<file path="config.mk">
export PLATFORM = ihp-sg13g2
export DESIGN_NAME = serial_comp_16_flat
export DESIGN_NICKNAME = d
export VERILOG_FILES = /design/src/rtl/serial_comp_16_if.sv /design/src/rtl/serial_comp_16.sv /design/src/flat_wrapper.sv
export SDC_FILE = /design/constraint.sdc
export NUM_CORES = 1
export LEC_CHECK = 0
export BUFFER_PORTS_ARGS = -buffer_cell sg13g2_buf_2
export CAP_MARGIN = 30
export CORE_MARGIN = 18
export CORE_UTILIZATION = 40
export CTS_CLUSTER_DIAMETER = 30
export DETAILED_ROUTE_END_ITERATION = 16
export GPL_TIMING_DRIVEN = 0
export PLACE_DENSITY = 0.69
export SYNTH_ARGS = -nofsm -noshare
export SYNTH_HDL_FRONTEND = slang
export SYNTH_SLANG_ARGS = --single-unit
export TNS_END_PERCENT = 30
</file>
<file path="constraint.sdc">
create_clock -name clk -period 3.53 [get_ports clk]
set_clock_uncertainty 0.1 [all_clocks]
set_input_delay 0.706 -clock clk [delete_from_list [all_inputs] [get_ports clk]]
set_output_delay 0.706 -clock clk [all_outputs]
set_load 0.05 [all_outputs]
</file>
<file path="src/rtl/serial_comp_16_if.sv">
// Handshake bundle for the bit-serial complement unit: operand channel (in_*, a, neg)
// and result channel (out_*, s, ovf), each with its own valid/ready pair.
// Ports: master = operand producer / result consumer, slave = the complement unit.
interface serial_comp_16_if #(
  parameter int WIDTH = 16
);
  logic             in_valid;
  logic             in_ready;
  logic [WIDTH-1:0] a;
  logic             neg;
  logic             out_valid;
  logic             out_ready;
  logic [WIDTH-1:0] s;
  logic             ovf;

  modport master (
    output in_valid, a, neg, out_ready,
    input  in_ready, out_valid, s, ovf
  );

  modport slave (
    input  in_valid, a, neg, out_ready,
    output in_ready, out_valid, s, ovf
  );
endinterface

</file>
<file path="src/rtl/serial_comp_16.sv">
// Purpose: bit-serial ones'/two's complement of a WIDTH-bit word, LSB first.
// Latency: out_valid rises WIDTH cycles after operand acceptance; initiation interval WIDTH+2.
// Backpressure: result held in DONE until out_ready; in_ready only high in IDLE, nothing queued.
// Ports: clk, rst (async, active-high); bus (slave): in_valid/in_ready/a/neg in,
//        out_valid/out_ready/s/ovf out (all outputs registered).
module serial_comp_16 #(
  parameter int WIDTH = 16
) (
  input  logic               clk,
  input  logic               rst,
  serial_comp_16_if.slave    bus
);

  localparam int CNT_W = $clog2(WIDTH + 1);

  typedef enum logic [1:0] {
    IDLE  = 2'd0,
    SHIFT = 2'd1,
    DONE  = 2'd2
  } state_t;

  state_t             state_q, state_d;
  logic [WIDTH-1:0]   sr_q, sr_d;
  logic [WIDTH-1:0]   res_q, res_d;
  logic [CNT_W-1:0]   cnt_q, cnt_d;
  logic               carry_q, carry_d;
  logic               mode_q, mode_d;
  logic               ovf_nxt_q, ovf_nxt_d;
  logic [WIDTH-1:0]   s_q, s_d;
  logic               ovf_q, ovf_d;
  logic               bit_r;

  // Only the most negative value overflows under negation.
  localparam logic [WIDTH-1:0] MOST_NEG = {1'b1, {(WIDTH-1){1'b0}}};

  always_comb begin
    state_d   = state_q;
    sr_d      = sr_q;
    res_d     = res_q;
    cnt_d     = cnt_q;
    carry_d   = carry_q;
    mode_d    = mode_q;
    ovf_nxt_d = ovf_nxt_q;
    s_d       = s_q;
    ovf_d     = ovf_q;
    bit_r     = 1'b0;

    case (state_q)
      IDLE: begin
        if (bus.in_valid) begin
          sr_d      = bus.a;
          carry_d   = bus.neg;
          mode_d    = bus.neg;
          ovf_nxt_d = bus.neg & (bus.a == MOST_NEG);
          cnt_d     = '0;
          state_d   = SHIFT;
        end
      end

      SHIFT: begin
        // Negation as ~a + 1: the +1 ripples through while inverted bits are 1.
        // Gating with the mode keeps the carry dead in ones' mode.
        bit_r   = ~sr_q[0] ^ carry_q;
        carry_d = mode_q & ~sr_q[0] & carry_q;
        sr_d    = {1'b0, sr_q[WIDTH-1:1]};
        res_d   = {bit_r, res_q[WIDTH-1:1]};
        cnt_d   = cnt_q + CNT_W'(1);
        if (cnt_q == CNT_W'(WIDTH - 1)) begin
          s_d     = res_d;
          ovf_d   = ovf_nxt_q;
          state_d = DONE;
        end
      end

      DONE: begin
        if (bus.out_ready) begin
          state_d = IDLE;
        end
      end

      default: state_d = IDLE;
    endcase
  end

  always_ff @(posedge clk or posedge rst) begin
    if (rst) begin
      state_q   <= IDLE;
      sr_q      <= '0;
      res_q     <= '0;
      cnt_q     <= '0;
      carry_q   <= 1'b0;
      mode_q    <= 1'b0;
      ovf_nxt_q <= 1'b0;
      s_q       <= '0;
      ovf_q     <= 1'b0;
    end else begin
      state_q   <= state_d;
      sr_q      <= sr_d;
      res_q     <= res_d;
      cnt_q     <= cnt_d;
      carry_q   <= carry_d;
      mode_q    <= mode_d;
      ovf_nxt_q <= ovf_nxt_d;
      s_q       <= s_d;
      ovf_q     <= ovf_d;
    end
  end

  assign bus.in_ready  = (state_q == IDLE);
  assign bus.out_valid = (state_q == DONE);
  assign bus.s         = s_q;
  assign bus.ovf       = ovf_q;

endmodule
</file>
<file path="src/flat_wrapper.sv">
// flat-port wrapper written by rule: the top's interface ports become plain ports
module serial_comp_16_flat 
#(
  parameter int WIDTH = 16
)
  (clk, rst, bus_in_valid, bus_a, bus_neg, bus_out_ready, bus_in_ready, bus_out_valid, bus_s, bus_ovf);
  serial_comp_16_if #(.WIDTH(WIDTH)) bus_i ();
  input  logic clk;
  input  logic rst;
  input wire logic [$bits(bus_i.in_valid)-1:0] bus_in_valid;
  input wire logic [$bits(bus_i.a)-1:0] bus_a;
  input wire logic [$bits(bus_i.neg)-1:0] bus_neg;
  input wire logic [$bits(bus_i.out_ready)-1:0] bus_out_ready;
  output wire logic [$bits(bus_i.in_ready)-1:0] bus_in_ready;
  output wire logic [$bits(bus_i.out_valid)-1:0] bus_out_valid;
  output wire logic [$bits(bus_i.s)-1:0] bus_s;
  output wire logic [$bits(bus_i.ovf)-1:0] bus_ovf;
  assign bus_i.in_valid = bus_in_valid;
  assign bus_i.a = bus_a;
  assign bus_i.neg = bus_neg;
  assign bus_i.out_ready = bus_out_ready;
  assign bus_in_ready = bus_i.in_ready;
  assign bus_out_valid = bus_i.out_valid;
  assign bus_s = bus_i.s;
  assign bus_ovf = bus_i.ovf;
  serial_comp_16 #(.WIDTH(WIDTH)) u_core (.clk(clk), .rst(rst), .bus(bus_i));
endmodule
</file>
==> flow_summary.json, run 1 <==
{
  "cellPowerDensity_mw_per_mm2": 487.2,
  "detail_route.wirelength_um": 7906,
  "avgRoutedWirePerCell_um": 26.09,
  "layout-drive-gt1-share_pct": 23.76,
  "cts_repair_resize_count": 0,
  "hold-worst-slack_ns": 0.1808,
  "report.final.slew_viol_count": 0,
  "grtUsageTotal_pct": 5.814,
  "clock_tree_from_tritoncts": "done",
  "synth-seq-area-share_pct": 61.95,
  "setup_violations": 0,
  "clock_tree.htree_level_count": 4,
  "die_y_um": 143.1,
  "cts.reportedPaths.clkPinSlew_ns": 0.03,
  "place_hpwl_um": 5989,
  "design.final.nets": 320,
  "post-route-period-util_pct": 53.30,
  "clock-root-buffer": "sg13g2_buf_4",
  "worstSetupEndpointType": "output pin",
  "max-slew-margin-rel_pct": 90.59,
  "num_vias": 1793,
  "final_period_minus_worst_setup_slack_ns": 1.881,
  "critical_path.startpoint_type": "flop",
  "grt_pass1_vias": 1958,
  "clk_latency_ns": 0.33,
  "syn_area_per_cell_um2": 20.94,
  "yosysUniqueCellTypes": 22,
  "maxCapViolCount": 0,
  "grt_setup_unrepaired": "false",
  "synth_seq_cells": 58,
  "postCtsHoldBufs": 0,
  "avgViaCountPerCell": 5.917,
  "fmaxAchievable_ghz": 0.5315,
  "arrival_worst_endpoint_ns": 1.08,
  "dr.pass1.iters": 4,
  "fanout_violations": 1,
  "post-place-ws_ns": 1.720,
  "utilization_pct": 48.99,
  "fin_total_pwr_mw": 2.692,
  "global_route_wire_length_before_repair_um": 12550,
  "syn_to_final_growth_pct": 20.45,
  "drt_iter0_markers": 61,
  "number_of_clock_sinks_seen_by_cts": 58,
  "die_area_mm2": 0.02047,
  "place.port_buffers": 39,
  "std_cell_rows": 28,
  "status": "finished, violations left",
  "tightest_slew_ns": 0.2360,
  "die_x_um": 143.1,
  "clk_path_buf_depth": 2,
  "num_io_pins": 40,
  "number_of_warnings_issued_by_yosys": 1,
  "finalSetupTns_ns": 0,
  "critPathKind": "reg -> out",
  "worstHoldPathType": "reg -> reg",
  "antennaDiodeCount": 0,
  "power_leakage_nw": 393.6,
  "cts_setup_buffers": 0,
  "critPathRequiredTime_ns": 2.72,
  "grt_antenna_before_repair": 0,
  "synth.cell_area_mm2": 0.004587,
  "violated_checks": "fanout limit",
  "vdd_ir_drop_max_mv": 3.560,
  "placeable_core_region_mm2": 0.01128,
  "grt_start_max_net_pins": 17,
  "drtAntennaViolNets": 0,
  "timing.critical_path.fanout_max": 8,
  "cts_made_buffers": 17,
  "globalRoute.totalOverflow": 0,
  "synth_nets": 240,
  "globalplace.congestion": 0.4831,
  "fill_cells": 655,
  "floorplan.initialDensity_pct": 40.67,
  "synthesis.instances": 219,
  "drc": 0,
  "layout_setup_ws_ns": 1.649,
  "tapcell.inserted": 0,
  "final_hold_viol_count": 0
}
-- Yosys cell counts --
library cell | n | area, um2
sg13g2_inv_1 | 7 | 38.10
sg13g2_nor4_1 | 4 | 43.55
sg13g2_or3_1 | 1 | 12.70
sg13g2_and2_1 | 14 | 127.0
sg13g2_nand3_1 | 4 | 36.29
sg13g2_mux2_1 | 31 | 562.5
sg13g2_xor2_1 | 1 | 14.52
sg13g2_nand4_1 | 2 | 21.77
sg13g2_buf_2 | 10 | 90.72
sg13g2_buf_8 | 1 | 23.59
sg13g2_nor3_2 | 1 | 16.33
sg13g2_dfrbpq_1 | 58 | 2841
sg13g2_buf_4 | 1 | 14.52
sg13g2_o21ai_1 | 22 | 199.6
sg13g2_nor3_1 | 2 | 18.14
sg13g2_nand2b_1 | 5 | 45.36
sg13g2_a21oi_1 | 16 | 145.2
sg13g2_nor2b_1 | 2 | 18.14
sg13g2_nand2_1 | 26 | 188.7
sg13g2_nor2_1 | 5 | 36.29
sg13g2_mux2_2 | 3 | 59.88
sg13g2_a22oi_1 | 3 | 32.55
-- report_power, final --
| part | total (mW) | switching (mW) | internal [mW] |
|---|---|---|---|
| Sequential | 1.39 | 0.110 | 1.28 |
| Combinational | 0.764 | 0.411 | 0.353 |
| Clock | 0.537 | 0.191 | 0.346 |
| Total | 2.69 | 0.712 | 1.98 |
-- registers in the layout, summed over array words and instances, names as in the netlist --
name / count
u_core.bus.s: 16
u_core.sr_q: 16
u_core.res_q: 15
u_core.cnt_q: 5
u_core.state_q: 2
u_core.bus.ovf: 1
u_core.carry_q: 1
u_core.mode_q: 1
u_core.ovf_nxt_q: 1
-- through the flow --
step / area [um2] / cells
after floorplan: 4587 / 219
after CTS: 5525 / 303
after global placement: 4941 / 258
after detailed placement: 5100 / 280
final: 5525 / 303
after global routing: 5525 / 303
-- final timing paths --
path,startpoint,to,slack (ns),cells past startpoint
worst max-delay path,u_core.state_q[0]$_DFFE_PP0P_,bus_in_ready,1.65,4
min in group asynchronous,rst,u_core.res_q[11]$_DFFE_PP0P_,0.75,3
worst min-delay path,u_core.sr_q[9]$_DFFE_PP0P_,u_core.sr_q[9]$_DFFE_PP0P_,0.18,2
max in group asynchronous,rst,u_core.bus.s[0]$_DFFE_PP0P_,2.27,4
worst max register to register,u_core.state_q[1]$_DFFE_PP0P_,u_core.sr_q[1]$_DFFE_PP0P_,1.94,8
worst min register to register,u_core.sr_q[9]$_DFFE_PP0P_,u_core.sr_q[9]$_DFFE_PP0P_,0.18,2
-- critical path, cell delays in order, from the launching register on --
cell,delay (ns)
sg13g2_dfrbpq_1,0.19
sg13g2_buf_2,0.09
sg13g2_buf_1,0.15
sg13g2_nor2_1,0.13
sg13g2_buf_2,0.18
-- cell families (layout without fill, tap and decap cells) --
logic type	after synthesis	after routing	synth area share [%]
flip-flops	58	58	61.95
XOR/XNOR	1	1	0.3165
AO/OA/AOI/OAI	41	41	8.226
AND/OR/NAND/NOR	66	66	12.30
buffers and inverters	19	103	3.639
multiplexers	34	34	13.57
-- cells in the final DEF (no fill, tap or decap), drive strengths merged --
master and count:
buf 90, nor3 3, nand2b 5, or3 1
inv 13, o21ai 22, nand2 26, nor2 5
and2 14, nand3 4, nor2b 2, xor2 1
a21oi 16, dfrbpq 58, mux2 34, a22oi 3
nand4 2, nor4 4
-- per-layer routing --
layer	track usage, %	up-vias	wire length (um)
Metal2	14.93	799	4334
Metal1	-	967	-
Metal4	0.3686	2	204
Metal5	0	-	2
Metal3	8.727	25	3364
-- area by class of cell --
class,count,area [um2],area share [%]
repair buffers,61,513.5,9.294
clock inverters,6,32.66,0.5911
flip-flops and latches,58,2841,51.43
inverters,7,38.10,0.6897
clock buffers,17,391.9,7.094
plain buffers,12,128.8,2.332
multi-input cells,142,1579,28.57
Note: power is estimated with default switching activity, not from simulation.
==> inputs of run 2 (changes only) <==
- ABC_AREA: default -> 1
- PLACE_DENSITY: 0.69 -> 0.71
- clock period: 3.53 -> 1.6 ns (I/O delays scaled with it)
==> flow_summary.json, run 2 <==
{
  "status": "finished, violations left",
  "violated_checks": "fanout limit",
  "grtUsageTotal_pct": 6.030,
  "placed_cells": 327,
  "setup_violations": 0,
  "drc": 0,
  "global_route_wire_length_before_repair_um": 13720,
  "design.final.nets": 368,
  "fill_cells": 661,
  "synthMostInstantiatedCell": "sg13g2_nand2_1",
  "avgViaCountPerCell": 5.615,
  "drt_iter0_markers": 87,
  "clk_path_buf_depth": 2,
  "die_y_um": 143.8,
  "ys.flop_type": "sg13g2_dfrbpq_1",
  "synth.cell_area_mm2": 0.004647,
  "syn_area_per_cell_um2": 17.40,
  "globalplace.congestion": 0.4773,
  "cts.reportedPaths.clkPinSlew_ns": 0.03,
  "power_leakage_nw": 396.0,
  "fin_total_pwr_mw": 5.734,
  "worstSetupEndpointType": "flop",
  "synth_top_area_share_pct": 61.15,
  "vdd_ir_drop_max_mv": 6.463,
  "layout-drive-gt1-share_pct": 20.51,
  "avgRoutedWirePerCell_um": 23.40,
  "fanout_violations": 1,
  "drtAntennaViolNets": 0,
  "clk_latency_ns": 0.33,
  "critPathKind": "reg -> reg",
  "post-route-period-util_pct": 89.38,
  "yosysUniqueCellTypes": 17,
  "grt_setup_unrepaired": "false",
  "floorplan.initialDensity_pct": 40.83,
  "synth-seq-area-share_pct": 61.15,
  "placeable_core_region_mm2": 0.01138,
  "critPathRequiredTime_ns": 1.71,
  "mostFrequentLayoutCells": "sg13g2_nand2_1 (74), sg13g2_dfrbpq_1 (58), sg13g2_buf_2 (48)",
  "detail_route.wirelength_um": 8214,
  "final_hold_viol_count": 0,
  "layoutNonFillerInstCount": 351,
  "grt_antenna_before_repair": 0,
  "fmaxAchievable_ghz": 0.6993,
  "number_of_warnings_issued_by_yosys": 1,
  "grt_start_max_net_pins": 17,
  "cellPowerDensity_mw_per_mm2": 1025,
  "number_of_clock_sinks_seen_by_cts": 58,
  "maxCapViolCount": 0,
  "clock_tree.htree_level_count": 4,
  "place_hpwl_um": 6098,
  "netlist.top_cell.by_area": "sg13g2_dfrbpq_1",
  "cts_made_buffers": 17,
  "die_area_mm2": 0.02067,
  "worstHoldPathType": "in -> reg",
  "std_cell_rows": 28,
  "final_common_cell": "sg13g2_nand2_1",
  "globalRoute.totalOverflow": 0,
  "max-slew-margin-rel_pct": 83.54,
  "grt_pass1_vias": 2203,
  "top_cells_by_count_synth": "sg13g2_nand2_1 (74), sg13g2_dfrbpq_1 (58), sg13g2_nor2_1 (32), sg13g2_o21ai_1 (21), sg13g2_a21oi_1 (19)",
  "clock_tree_from_tritoncts": "done",
  "tightest_slew_ns": 0.4128,
  "num_vias": 1971,
  "clock-root-buffer": "sg13g2_buf_4",
  "synth_nets": 288,
  "arrival_worst_endpoint_ns": 1.54,
  "critical_path.startpoint_type": "flop",
  "place.port_buffers": 39,
  "yosys-top-cells-area": "sg13g2_dfrbpq_1 (61%), sg13g2_nand2_1 (12%), sg13g2_mux2_1 (5.1%)",
  "die_x_um": 143.8,
  "syn_to_final_growth_pct": 20.38,
  "synth_seq_cells": 58,
  "timing.critical_path.fanout_max": 8,
  "antennaDiodeCount": 0,
  "num_io_pins": 40,
  "tapcell.inserted": 0,
  "report.final.slew_viol_count": 0,
  "dr.pass1.iters": 4,
  "final_period_minus_worst_setup_slack_ns": 1.430,
  "hold-worst-slack_ns": 0.08383,
  "synthesis.instances": 267
}
## run 2: changes by cell type after synthesis, sizes merged, moves of 3 or more
cell    change
nor3        -3
nor4        -4
and2       -14
a21oi       +3
nand2b     +12
nand2      +48
inv         +5
nor2       +28
a22oi       -3
mux2       -21
## run 2: kinds of logic after synthesis
group	count (synthesis)	share of synthesized area (%)
AND/OR/NAND/NOR	130	21.36
flip-flops	58	61.15
AO/OA/AOI/OAI	41	8.083
buffers and inverters	24	4.022
multiplexers	13	5.076
XOR/XNOR	1	0.3124
## run 2: cell type report
class	count	area, um2	area share, %
sequential	58	2841	50.79
clock inverter	6	32.66	0.5838
timing repair buffer	61	520.7	9.309
inverter	12	70.76	1.265
clock buffer	17	391.9	7.006
buffer	12	117.9	2.108
multi-input combinational	185	1618	28.93
## run 2: routing by layer
layer   part of all wire (%)  up-vias  wire length (um)  GRT usage, %
Metal4                   1.7        0               139             0
Metal1                     -     1069                 -             -
Metal2                    56      875              4562         15.30
Metal5                     0        -                 0             0
Metal3                    43       27              3511         9.488
## run 2: power by group
| part | switching, mW | internal [mW] |
|---|---|---|
| clock network | 0.418 | 0.762 |
| logic | 0.863 | 0.602 |
| registers | 0.233 | 2.86 |
| total | 1.51 | 4.22 |
## run 2: timing repair
item / in CTS / in global routing
pin swaps: 1 / 0
resized for setup: 1 / 3
setup buffers: 1 / 0
hold buffers: 0 / 0
setup endpoints to repair: 7 / 9
## run 2: worst paths after layout
path | start | to | slack (ns) | cells past startpoint
min reg2reg | u_core.bus.s[13]$_DFFE_PP0P_ | u_core.bus.s[13]$_DFFE_PP0P_ | 0.19 | 2
max in group asynchronous | rst | u_core.res_q[11]$_DFFE_PP0P_ | 0.52 | 5
min | bus_out_ready | u_core.state_q[1]$_DFFE_PP0P_ | 0.08 | 3
max reg2reg | u_core.state_q[0]$_DFFE_PP0P_ | u_core.bus.s[6]$_DFFE_PP0P_ | 0.17 | 11
max | u_core.state_q[0]$_DFFE_PP0P_ | u_core.bus.s[6]$_DFFE_PP0P_ | 0.17 | 11
min in group asynchronous | rst | u_core.cnt_q[2]$_DFFE_PP0P_ | 0.30 | 3
## run 2: critical path, stage by stage, from the launching register on
cell	delay [ns]
sg13g2_dfrbpq_1	0.22
sg13g2_inv_1	0.07
sg13g2_nor2_2	0.05
sg13g2_buf_2	0.08
sg13g2_buf_2	0.12
sg13g2_nand3_1	0.13
sg13g2_buf_4	0.11
sg13g2_buf_2	0.12
sg13g2_buf_4	0.10
sg13g2_buf_2	0.12
sg13g2_nand2_1	0.05
sg13g2_nand2_1	0.05
## run 2: metrics by stage
stage          setup WS, ns  setup TNS (ns)  utilization [%]  cell area (um2)
2_1_floorplan        0.4090               0                -             4648
3_3_place_gp         0.2051               0            43.96             5002
3_5_place_dp       -0.03355         -0.1859            45.30             5155
4_1_cts             0.03664               0            49.11             5588
5_1_grt             0.02721               0            49.16             5594
6_report             0.1699               0            49.16             5594
==> inputs of run 3 (changes only) <==
- PLACE_DENSITY: 0.71 -> 0.66
==> flow_summary.json, run 3 (synthesis gave the netlist of run 2 again) <==
{
  "report.final.slew_viol_count": 0,
  "top_delay_family_on_crit_path": "buffers and inverters",
  "postLayoutCellArea_mm2": 0.005596,
  "cts_setup_buffers": 0,
  "detailroute.wirelength.metal4_um": 49,
  "vdd_ir_drop_max_mv": 9.618,
  "critPathRequiredTime_ns": 1.71,
  "number_of_clock_sinks_seen_by_cts": 58,
  "fmaxAchievable_ghz": 0.7071,
  "max-slew-margin-rel_pct": 84.89,
  "die_area_mm2": 0.02067,
  "timing.critical_path.fanout_max": 8,
  "num_vias": 1978,
  "final_period_minus_worst_setup_slack_ns": 1.414,
  "grt_use_metal2_pct": 14.25,
  "setup_violations": 0,
  "drc": 0,
  "avgRoutedWirePerCell_um": 23.26,
  "dr.pass1.iters": 4,
  "detail_route.wirelength_um": 8142,
  "clock-root-buffer": "sg13g2_buf_4",
  "fill_cells": 662,
  "maxCapViolCount": 0,
  "arrival_worst_endpoint_ns": 1.52,
  "utilization_pct": 49.17,
  "grt_pass1_vias": 2175,
  "global_route_wire_length_before_repair_um": 13390,
  "worstHoldPathType": "in -> reg",
  "power_leakage_nw": 394.1,
  "cts_made_buffers": 17,
  "drtAntennaViolNets": 0,
  "final_common_cell": "sg13g2_nand2_1",
  "critical-path-max-stage-delay_ns": 0.22,
  "critical_path.startpoint_type": "flop",
  "cts.reportedPaths.clkPinSlew_ns": 0.03,
  "critPathKind": "reg -> reg",
  "final_hold_viol_count": 0,
  "grt_antenna_before_repair": 0,
  "avgViaCountPerCell": 5.651,
  "syn_to_final_growth_pct": 20.42,
  "place_hpwl_um": 6080,
  "clock_tree_from_tritoncts": "done",
  "buffers_plus_inverters_on_the_worst_setup_path": 7,
  "die_x_um": 143.8,
  "tightest_slew_ns": 0.3790,
  "multi_input_gate_area_mm2": 0.001618,
  "routedLengthmetal2_um": 4472,
  "use_metal3_pct": 9.872,
  "placeable_core_region_mm2": 0.01138,
  "crit_path_end": "u_core.bus.s[7]$_DFFE_PP0P_",
  "status": "finished, violations left",
  "worstReg2RegEnd": "u_core.bus.s[7]$_DFFE_PP0P_",
  "clock_tree.htree_level_count": 4,
  "rrSetupSlack_ns": 0.19,
  "std_cell_rows": 28,
  "critical_path.cell_chain": "inv_1 -> nor2_2 -> buf_2 -> buf_4 -> nand3_1 -> buf_4 -> buf_2 -> buf_4 -> buf_4 -> nand2_1 -> nand2_1",
  "antennaDiodeCount": 0,
  "grt_setup_unrepaired": "false",
  "floorplan.initialDensity_pct": 40.83,
  "post-place-ws_ns": -0.06592,
  "critical_path_launch_point": "u_core.state_q[0]$_DFFE_PP0P_",
  "postCtsHoldBufs": 0,
  "timing.critical_path.depth": 11,
  "placed_area_mm2": 0.005155,
  "place.port_buffers": 39,
  "globalRoute.totalOverflow": 0,
  "most_prevalent_standard_cell_on_the_critical_path": "sg13g2_buf_4",
  "fanout_violations": 1,
  "layoutNonFillerInstCount": 350,
  "layout-drive-gt1-share_pct": 20.29,
  "drt_iter0_markers": 99,
  "regToRegStartpoint": "u_core.state_q[0]$_DFFE_PP0P_",
  "num_io_pins": 40,
  "clk_latency_ns": 0.33,
  "worstSetupEndpointType": "flop",
  "globalplace.congestion": 0.4888,
  "placed_cells": 327,
  "violated_checks": "fanout limit",
  "cellPowerDensity_mw_per_mm2": 1024,
  "seq_area_mm2": 0.002841,
  "grt_most_used_layer": "Metal2",
  "critical_path.slowest_cell": "sg13g2_dfrbpq_1",
  "grtUsageTotal_pct": 5.926,
  "tapcell.inserted": 0,
  "mostFrequentLayoutCells": "sg13g2_nand2_1 (74), sg13g2_dfrbpq_1 (58), sg13g2_buf_2 (45)",
  "design.final.nets": 367,
  "layout_setup_ws_ns": 0.1859,
  "post-route-period-util_pct": 88.38,
  "die_y_um": 143.8,
  "clk_path_buf_depth": 2,
  "ff2ff_path_depth": 11,
  "globalRoutemetal4Util_pct": 0.06809,
  "grt_start_max_net_pins": 17,
  "wl_metal3_um": 3619
}
## run 3: cell types whose count changed in the layout (fill, tap and decap cells not counted)
| cell | previous run | this run |
|---|---|---|
| sg13g2_buf_4 | 4 | 6 |
| sg13g2_buf_2 | 48 | 45 |
## run 3: worst reg2reg max path, stage delays in order, from the launching register on
cell,delay (ns)
sg13g2_dfrbpq_1,0.22
sg13g2_inv_1,0.07
sg13g2_nor2_2,0.05
sg13g2_buf_2,0.08
sg13g2_buf_4,0.11
sg13g2_nand3_1,0.12
sg13g2_buf_4,0.12
sg13g2_buf_2,0.12
sg13g2_buf_4,0.10
sg13g2_buf_4,0.10
sg13g2_nand2_1,0.04
sg13g2_nand2_1,0.05
## run 3: timing repair
action | CTS | global route
pin swaps | 0 | 1
setup endpoints to repair | 8 | 9
gates resized for setup | 2 | 3
## run 3: report_power, final
part / switching (mW) / internal (mW)
sequential: 0.233 / 2.86
combinational: 0.858 / 0.606
clock: 0.414 / 0.762
total: 1.51 / 4.22
## run 3: metal layers
layer | vias up | share of wire, %
Metal5 | - | 0
Metal2 | 902 | 55
Metal1 | 1066 | -
Metal4 | 0 | 0.60
Metal3 | 10 | 44
## run 3: area by class of cell
class,count,share of cell area (%)
plain buffers,12,2.108
clock buffers,17,7.004
clock inverters,6,0.5837
inverters,12,1.265
multi-input cells,185,28.92
flip-flops and latches,58,50.78
repair buffers,60,9.339
## run 3: worst min-delay path by stage
| stage | cells after the start | endpoint | from | slack [ns] |
|---|---|---|---|---|
| finish | 3 | u_core.state_q[1]$_DFFE_PP0P_ | bus_out_ready | 0.08 |
| global route | 3 | u_core.state_q[1]$_DFFE_PP0P_ | bus_out_ready | 0.06 |
| CTS | 3 | u_core.state_q[1]$_DFFE_PP0P_ | bus_out_ready | 0.07 |
| detailed placement | 2 | u_core.bus.s[0]$_DFFE_PP0P_ | u_core.bus.s[0]$_DFFE_PP0P_ | 0.18 |
| global placement | 2 | u_core.bus.s[14]$_DFFE_PP0P_ | u_core.res_q[15]$_DFFE_PP0P_ | 0.18 |
| floorplan | 2 | u_core.bus.s[0]$_DFFE_PP0P_ | u_core.res_q[1]$_DFFE_PP0P_ | 0.17 |
## run 3: metrics by stage
step	total power, mW	setup TNS [ns]	hold slack [ns]
6_report	5.729	0	0.07742
5_1_grt	6.053	0	0.05570
4_1_cts	5.773	0	0.06520
3_5_place_dp	4.573	-0.3419	0.1822
3_3_place_gp	4.462	0	0.1750
2_1_floorplan	4.113	0	0.1653
